<file path="src/rtl/register_file_pkg.sv">
// Shared pipeline types for the RV32I register file: register ids, data words
// and the hardwired-zero register id.
package register_file_pkg;

  localparam int DATA_WIDTH = 32;
  localparam int ADDR_WIDTH = 5;
  localparam int REG_COUNT  = 2 ** ADDR_WIDTH;

  typedef logic [ADDR_WIDTH-1:0] register_id_t;
  typedef logic [DATA_WIDTH-1:0] data_t;

  localparam register_id_t ZERO_REG = '0;

  function automatic logic is_zero_reg(input register_id_t id);
    return id == ZERO_REG;
  endfunction

endpackage

</file>
<file path="src/rtl/register_file_if.sv">
// Decode-stage register file bus: stall, read addresses, write-back and
// registered operands. The master drives addresses, the slave returns data.
interface register_file_if
  import register_file_pkg::*;
  ();

  logic         hold;
  register_id_t read1_id;
  register_id_t read2_id;
  logic         write_en;
  register_id_t write_id;
  data_t        write_data;
  data_t        read1_data;
  data_t        read2_data;

  modport master (
    output hold, read1_id, read2_id, write_en, write_id, write_data,
    input  read1_data, read2_data
  );

  modport slave (
    input  hold, read1_id, read2_id, write_en, write_id, write_data,
    output read1_data, read2_data
  );

endinterface

</file>
<file path="src/rtl/register_file_read_port.sv">
// One registered read port: stall-aware address capture, x0 forcing and
// write-first bypass from the write-back port.
module register_file_read_port
  import register_file_pkg::*;
(
  input  logic         clk,
  input  logic         rst_n,
  input  logic         hold_i,
  input  register_id_t rd_id_i,
  input  logic         write_en_i,
  input  register_id_t write_id_i,
  input  data_t        write_data_i,
  input  data_t        regs_i [REG_COUNT],
  output data_t        rd_data_o
);

  register_id_t cap_q, cap_d;
  register_id_t eff_id;
  data_t        data_q, data_d;

  always_comb begin
    eff_id = hold_i ? cap_q : rd_id_i;
    // Holding re-captures the same id, so the capture register just follows eff_id.
    cap_d  = eff_id;
    if (is_zero_reg(eff_id)) begin
      data_d = '0;
    end else if (write_en_i && (write_id_i == eff_id)) begin
      data_d = write_data_i;
    end else begin
      data_d = regs_i[eff_id];
    end
  end

  always_ff @(posedge clk) begin
    if (!rst_n) begin
      cap_q  <= ZERO_REG;
      data_q <= '0;
    end else begin
      cap_q  <= cap_d;
      data_q <= data_d;
    end
  end

  assign rd_data_o = data_q;

endmodule

</file>
<file path="src/rtl/register_file.sv">
// RV32I integer register file: 32 x 32-bit array with x0 hardwired to zero,
// one write-back port and two registered, bypassed read ports.
module register_file
  import register_file_pkg::*;
(
  input logic           clk,
  input logic           rst_n,
  register_file_if.slave bus
);

  data_t                regs_q [REG_COUNT];
  logic [REG_COUNT-1:0] wr_hit;

  // x0 never decodes as a write target, so its entry stays at reset value.
  generate
    for (genvar gi = 0; gi < REG_COUNT; gi++) begin : g_wr_decode
      if (gi == 0) begin : g_zero
        assign wr_hit[gi] = 1'b0;
      end else begin : g_reg
        assign wr_hit[gi] = bus.write_en && (bus.write_id == register_id_t'(gi));
      end
    end
  endgenerate

  always_ff @(posedge clk) begin
    if (!rst_n) begin
      for (int i = 0; i < REG_COUNT; i++) begin
        regs_q[i] <= '0;
      end
    end else begin
      for (int i = 0; i < REG_COUNT; i++) begin
        if (wr_hit[i]) begin
          regs_q[i] <= bus.write_data;
        end
      end
    end
  end

  register_file_read_port u_read1 (
    .clk          (clk),
    .rst_n        (rst_n),
    .hold_i       (bus.hold),
    .rd_id_i      (bus.read1_id),
    .write_en_i   (bus.write_en),
    .write_id_i   (bus.write_id),
    .write_data_i (bus.write_data),
    .regs_i       (regs_q),
    .rd_data_o    (bus.read1_data)
  );

  register_file_read_port u_read2 (
    .clk          (clk),
    .rst_n        (rst_n),
    .hold_i       (bus.hold),
    .rd_id_i      (bus.read2_id),
    .write_en_i   (bus.write_en),
    .write_id_i   (bus.write_id),
    .write_data_i (bus.write_data),
    .regs_i       (regs_q),
    .rd_data_o    (bus.read2_data)
  );

endmodule

</file>
<file path="src/flat_wrapper.sv">
// flat-port wrapper written by rule: the top's interface ports become plain ports
module register_file_flat import register_file_pkg::*;
  (clk, rst_n, bus_hold, bus_read1_id, bus_read2_id, bus_write_en, bus_write_id, bus_write_data, bus_read1_data, bus_read2_data);
  register_file_if bus_i ();
  input logic clk;
  input logic rst_n;
  input wire logic [$bits(bus_i.hold)-1:0] bus_hold;
  input wire logic [$bits(bus_i.read1_id)-1:0] bus_read1_id;
  input wire logic [$bits(bus_i.read2_id)-1:0] bus_read2_id;
  input wire logic [$bits(bus_i.write_en)-1:0] bus_write_en;
  input wire logic [$bits(bus_i.write_id)-1:0] bus_write_id;
  input wire logic [$bits(bus_i.write_data)-1:0] bus_write_data;
  output wire logic [$bits(bus_i.read1_data)-1:0] bus_read1_data;
  output wire logic [$bits(bus_i.read2_data)-1:0] bus_read2_data;
  assign bus_i.hold = bus_hold;
  assign bus_i.read1_id = bus_read1_id;
  assign bus_i.read2_id = bus_read2_id;
  assign bus_i.write_en = bus_write_en;
  assign bus_i.write_id = bus_write_id;
  assign bus_i.write_data = bus_write_data;
  assign bus_read1_data = bus_i.read1_data;
  assign bus_read2_data = bus_i.read2_data;
  register_file u_core (.clk(clk), .rst_n(rst_n), .bus(bus_i));
endmodule
</file>
<file path="config.mk">
export PLATFORM = asap7
export DESIGN_NAME = register_file_flat
export DESIGN_NICKNAME = d
export VERILOG_FILES = /design/src/rtl/register_file_pkg.sv /design/src/rtl/register_file_if.sv /design/src/rtl/register_file_read_port.sv /design/src/rtl/register_file.sv /design/src/flat_wrapper.sv
export SDC_FILE = /design/constraint.sdc
export NUM_CORES = 2
export LEC_CHECK = 0
export BUFFER_PORTS_ARGS = -buffer_cell BUFx4_ASAP7_75t_R
export CAP_MARGIN = 0
export CORE_MARGIN = 1
export CORE_UTILIZATION = 29
export CORNER = TC
export DETAILED_ROUTE_END_ITERATION = 6
export GPL_TIMING_DRIVEN = 0
export SLEW_MARGIN = 20
export SYNTH_ARGS = -nofsm -noshare
export SYNTH_HDL_FRONTEND = slang
export SYNTH_HIERARCHICAL = 1
export SYNTH_MINIMUM_KEEP_SIZE = 0
export SYNTH_SLANG_ARGS = --single-unit
</file>
<file path="constraint.sdc">
# times in ps, capacitances in fF
create_clock -name clk -period 907 [get_ports clk]
set_clock_uncertainty 10 [all_clocks]
set_input_delay 45.35 -clock clk [delete_from_list [all_inputs] [get_ports clk]]
set_output_delay 45.35 -clock clk [all_outputs]
set_load 0.5 [all_outputs]
</file>
==> results.tsv <==
stage	metric	value	unit
die	I/O pins	115	
route	via count	102000	
die	Die W	60.2	um
sta	# setup viols final	0	
global_routing	vias in the first global route	79400	
cts	TritonCTS Sinks	1066	
die	starting density of the core	29.1	%
synthesis	Synth Flop Type	DFFHQNx1	
power	combinational power share	21.4	%
critical_path	crit path kind	flop to flop	
placed_design	placed inst area	1010	um^2
critical_path	Setup crit start kind	flop	
cts	clock buffers created by TritonCTS	67	
global_routing	Total GRT Usage	17.9	%
sta	Rel. slew slack	40.8	%
cts	Bufs on Longest Clock Path	3	
global_routing	first-pass GRT wire length	71000	um
die	die height	60.2	um
sta	RSZ-0062 raised after global routing	false	
sta	Fmax	1.78	GHz
synthesis	Seq/Total Area, Yosys	31.7	%
finish	register area	311	um^2
cts	post-CTS setup buffers	0	
run_status	outcome	complete, no violations	
synthesis	dominant cell type by area after synthesis	DFFHQNx1	
synthesis	mean area per synthesized cell	0.118	um^2
route	routed len/inst	6.13	um
route	drt via density	10.9	
cts	Hold-fix buffers, CTS	83	
finish	# diodes	0	
finish	Design Area, Final	1060	um^2
sta	Slew Viols, Final	0	
placed_design	PortBufs	113	
finish	ratio of cells with drive above 1 in the final layout	32.9	%
route	post-route ant nets	0	
power	PwrDens	3460	nW/um^2
cts	clk root buf	BUFx16f	
critical_path	Worst EP arrival	633	ps
power	Seq pwr share	39.7	%
cts	CTS tree	built	
power	Psw	1.11	mW
critical_path	Crit path required time	978	ps
route	total iterations of the first detailed-routing run	7	
power	VDD IR max	1.83	mV
run	maxcap violations	0	
route	DRC Markers	0	
synthesis	Synth area leaders	DFFHQNx1, OA211x2, NAND2x1	
placed_design	GPL Wtd Cong	0.867	
sta	Final Hold Viols	0	
synthesis	Netlist Area Pre-Place	981	um^2
synthesis	Yosys top cell area share	31.7	%
cts	CTS H-tree depth	3	
finish	Multi-input gate area	542	um^2
placed_design	HPWL Detailed	45200	um
die	Rows	215	
power	switching share of total power	30.3	%
global_routing	largest net degree at the start of global routing	25	
die	Core ar.	3370	um^2
cts	number of gates resized after cts	0	
synthesis	Async S/R FF share, synth	0	%
synthesis	most numerous cell in the Yosys netlist	OA211x2	
finish	area grow syn2layout	7.96	%
cts	Worst-path clk slew	16	ps
worst_hold_path	worst min path class	input pin to flop	
synthesis	Distinct cells, synth	40	
critical_path	CP Max Fanout	10	
synthesis	Seq cells post-synth	1066	
power	Clock power frac	39.0	%
finish	Nets	8713	
synthesis	Mapped Cells	8334	
synthesis	most instantiated cells after synthesis	OA211x2, INVx1, DFFHQNx1	
finish	Filler cells	15500	
power	Leak Pwr	1030	nW
synthesis	Syn. warnings	35	
global_routing	GRT overflow	0	
sta	worst slew pin tran	190	ps
critical_path	CP endpoint kind	flop	
sta	setup TNS	0	ps
sta	final worst path period need	562	ps
sta	final worst path period share	62.0	%
power	Pint	2.55	mW
die	die area	3620	um^2
route	First DRT Iteration DRCs	3904	
route	drt total wl	57400	um
cts	Worst-Skew Late Latency	113	ps
cells in the final DEF (no fill, tap or decap), types with 62 or more instances in the layout:
cell	count
AOI21x1	186
OR3x1	356
DFFHQNx1	1066
BUFx2	880
AND2x2	67
BUFx24	69
AOI211x1	302
AO32x1	62
OA211x2	1199
AO221x1	90
BUFx4	113
TIELOx1	64
OA21x2	112
INVx1	1140
OR2x2	67
BUFx3	95
AND3x1	847
NAND2x1	930
AO21x1	649
power by group through the flow:
stage	Combinational [mW]	Clock [mW]	Sequential, mW
2_1_floorplan	0.468	0	1.50
3_3_place_gp	0.708	0	1.50
3_5_place_dp	0.712	0	1.50
4_1_cts	0.722	1.42	1.46
5_1_grt	0.753	1.46	1.45
6_report	0.782	1.43	1.45
layout make-up:
| cell class | instances | area share [%] |
|---|---|---|
| clock buffers | 96 | 3.17 |
| tie cells | 64 | 0.264 |
| plain buffers | 964 | 7.40 |
| repair buffers | 196 | 1.66 |
| inverters | 1146 | 4.75 |
| clock inverters | 26 | 0.504 |
| well taps | 647 | 1.78 |
| multi-input cells | 5157 | 51.1 |
| flip-flops and latches | 1066 | 29.3 |
metrics by stage:
| stage | hold WS [ps] | util (%) | total power [mW] | std cells | setup WS (ps) |
|---|---|---|---|---|---|
| after CTS | 0.169 | 31.4 | 3.59 | 9362 | 379 |
| after global placement | 67.5 | 30.1 | 2.21 | 9157 | 392 |
| after floorplan | 42.3 | - | 1.97 | 8397 | 539 |
| after global routing | 13.8 | 31.4 | 3.66 | 9362 | 368 |
| final | 15.7 | 31.4 | 3.66 | 9362 | 345 |
| after detailed placement | 68.4 | 30.1 | 2.21 | 9157 | 391 |
metal layers:
layer / share of wire (%) / wire (um) / global-route usage, % / vias to the layer above
M7: 0.20 / 113 / 0.164 / -
M4: 21 / 12300 / 14.2 / 3820
M5: 13 / 7490 / 13.4 / 805
M1: - / - / - / 29700
M2: 26 / 14700 / 32.2 / 53100
M6: 2.4 / 1390 / 2.32 / 63
M3: 37 / 21400 / 29.0 / 14700
final timing paths:
path | depth (start not counted) | to | slack (ps) | startpoint
max | 9 | u_core/u_read1/rd_data_o[11] | 345 | u_core/u_read1/cap_q[0]
max reg2reg | 9 | u_core/u_read1/rd_data_o[11] | 345 | u_core/u_read1/cap_q[0]
min reg2reg | 2 | u_core/regs_q[814] | 69 | u_core/regs_q[814]
min | 3 | u_core/u_read2/rd_data_o[17] | 16 | bus_write_data[17]
registers in the layout (all words and copies together), names as in the netlist:
signal	cells
u_core/regs_q	992
u_core/u_read1/rd_data_o	32
u_core/u_read2/rd_data_o	32
u_core/u_read1/cap_q	5
u_core/u_read2/cap_q	5
worst max-delay path, cell delays in order, from the launching register on:
cell and delay [ps]:
DFFHQNx1 49, INVx1 16, NAND2x1 21, NAND2x2 38, BUFx2 71, BUFx2 79
OA21x2 56, AND2x2 49, BUFx2 55, AO32x1 60
cell families (layout without fill, tap and decap cells):
family | count (synthesis) | in the layout | synth area share (%)
compound gates | 2802 | 2802 | 33.9
simple gates | 2345 | 2345 | 21.1
other cells | 1 | 64 | 0.00446
buf+inv | 2110 | 2428 | 13.1
xor+xnor | 10 | 10 | 0.166
flops | 1066 | 1066 | 31.7
Note: power is estimated with default switching activity, not from simulation.
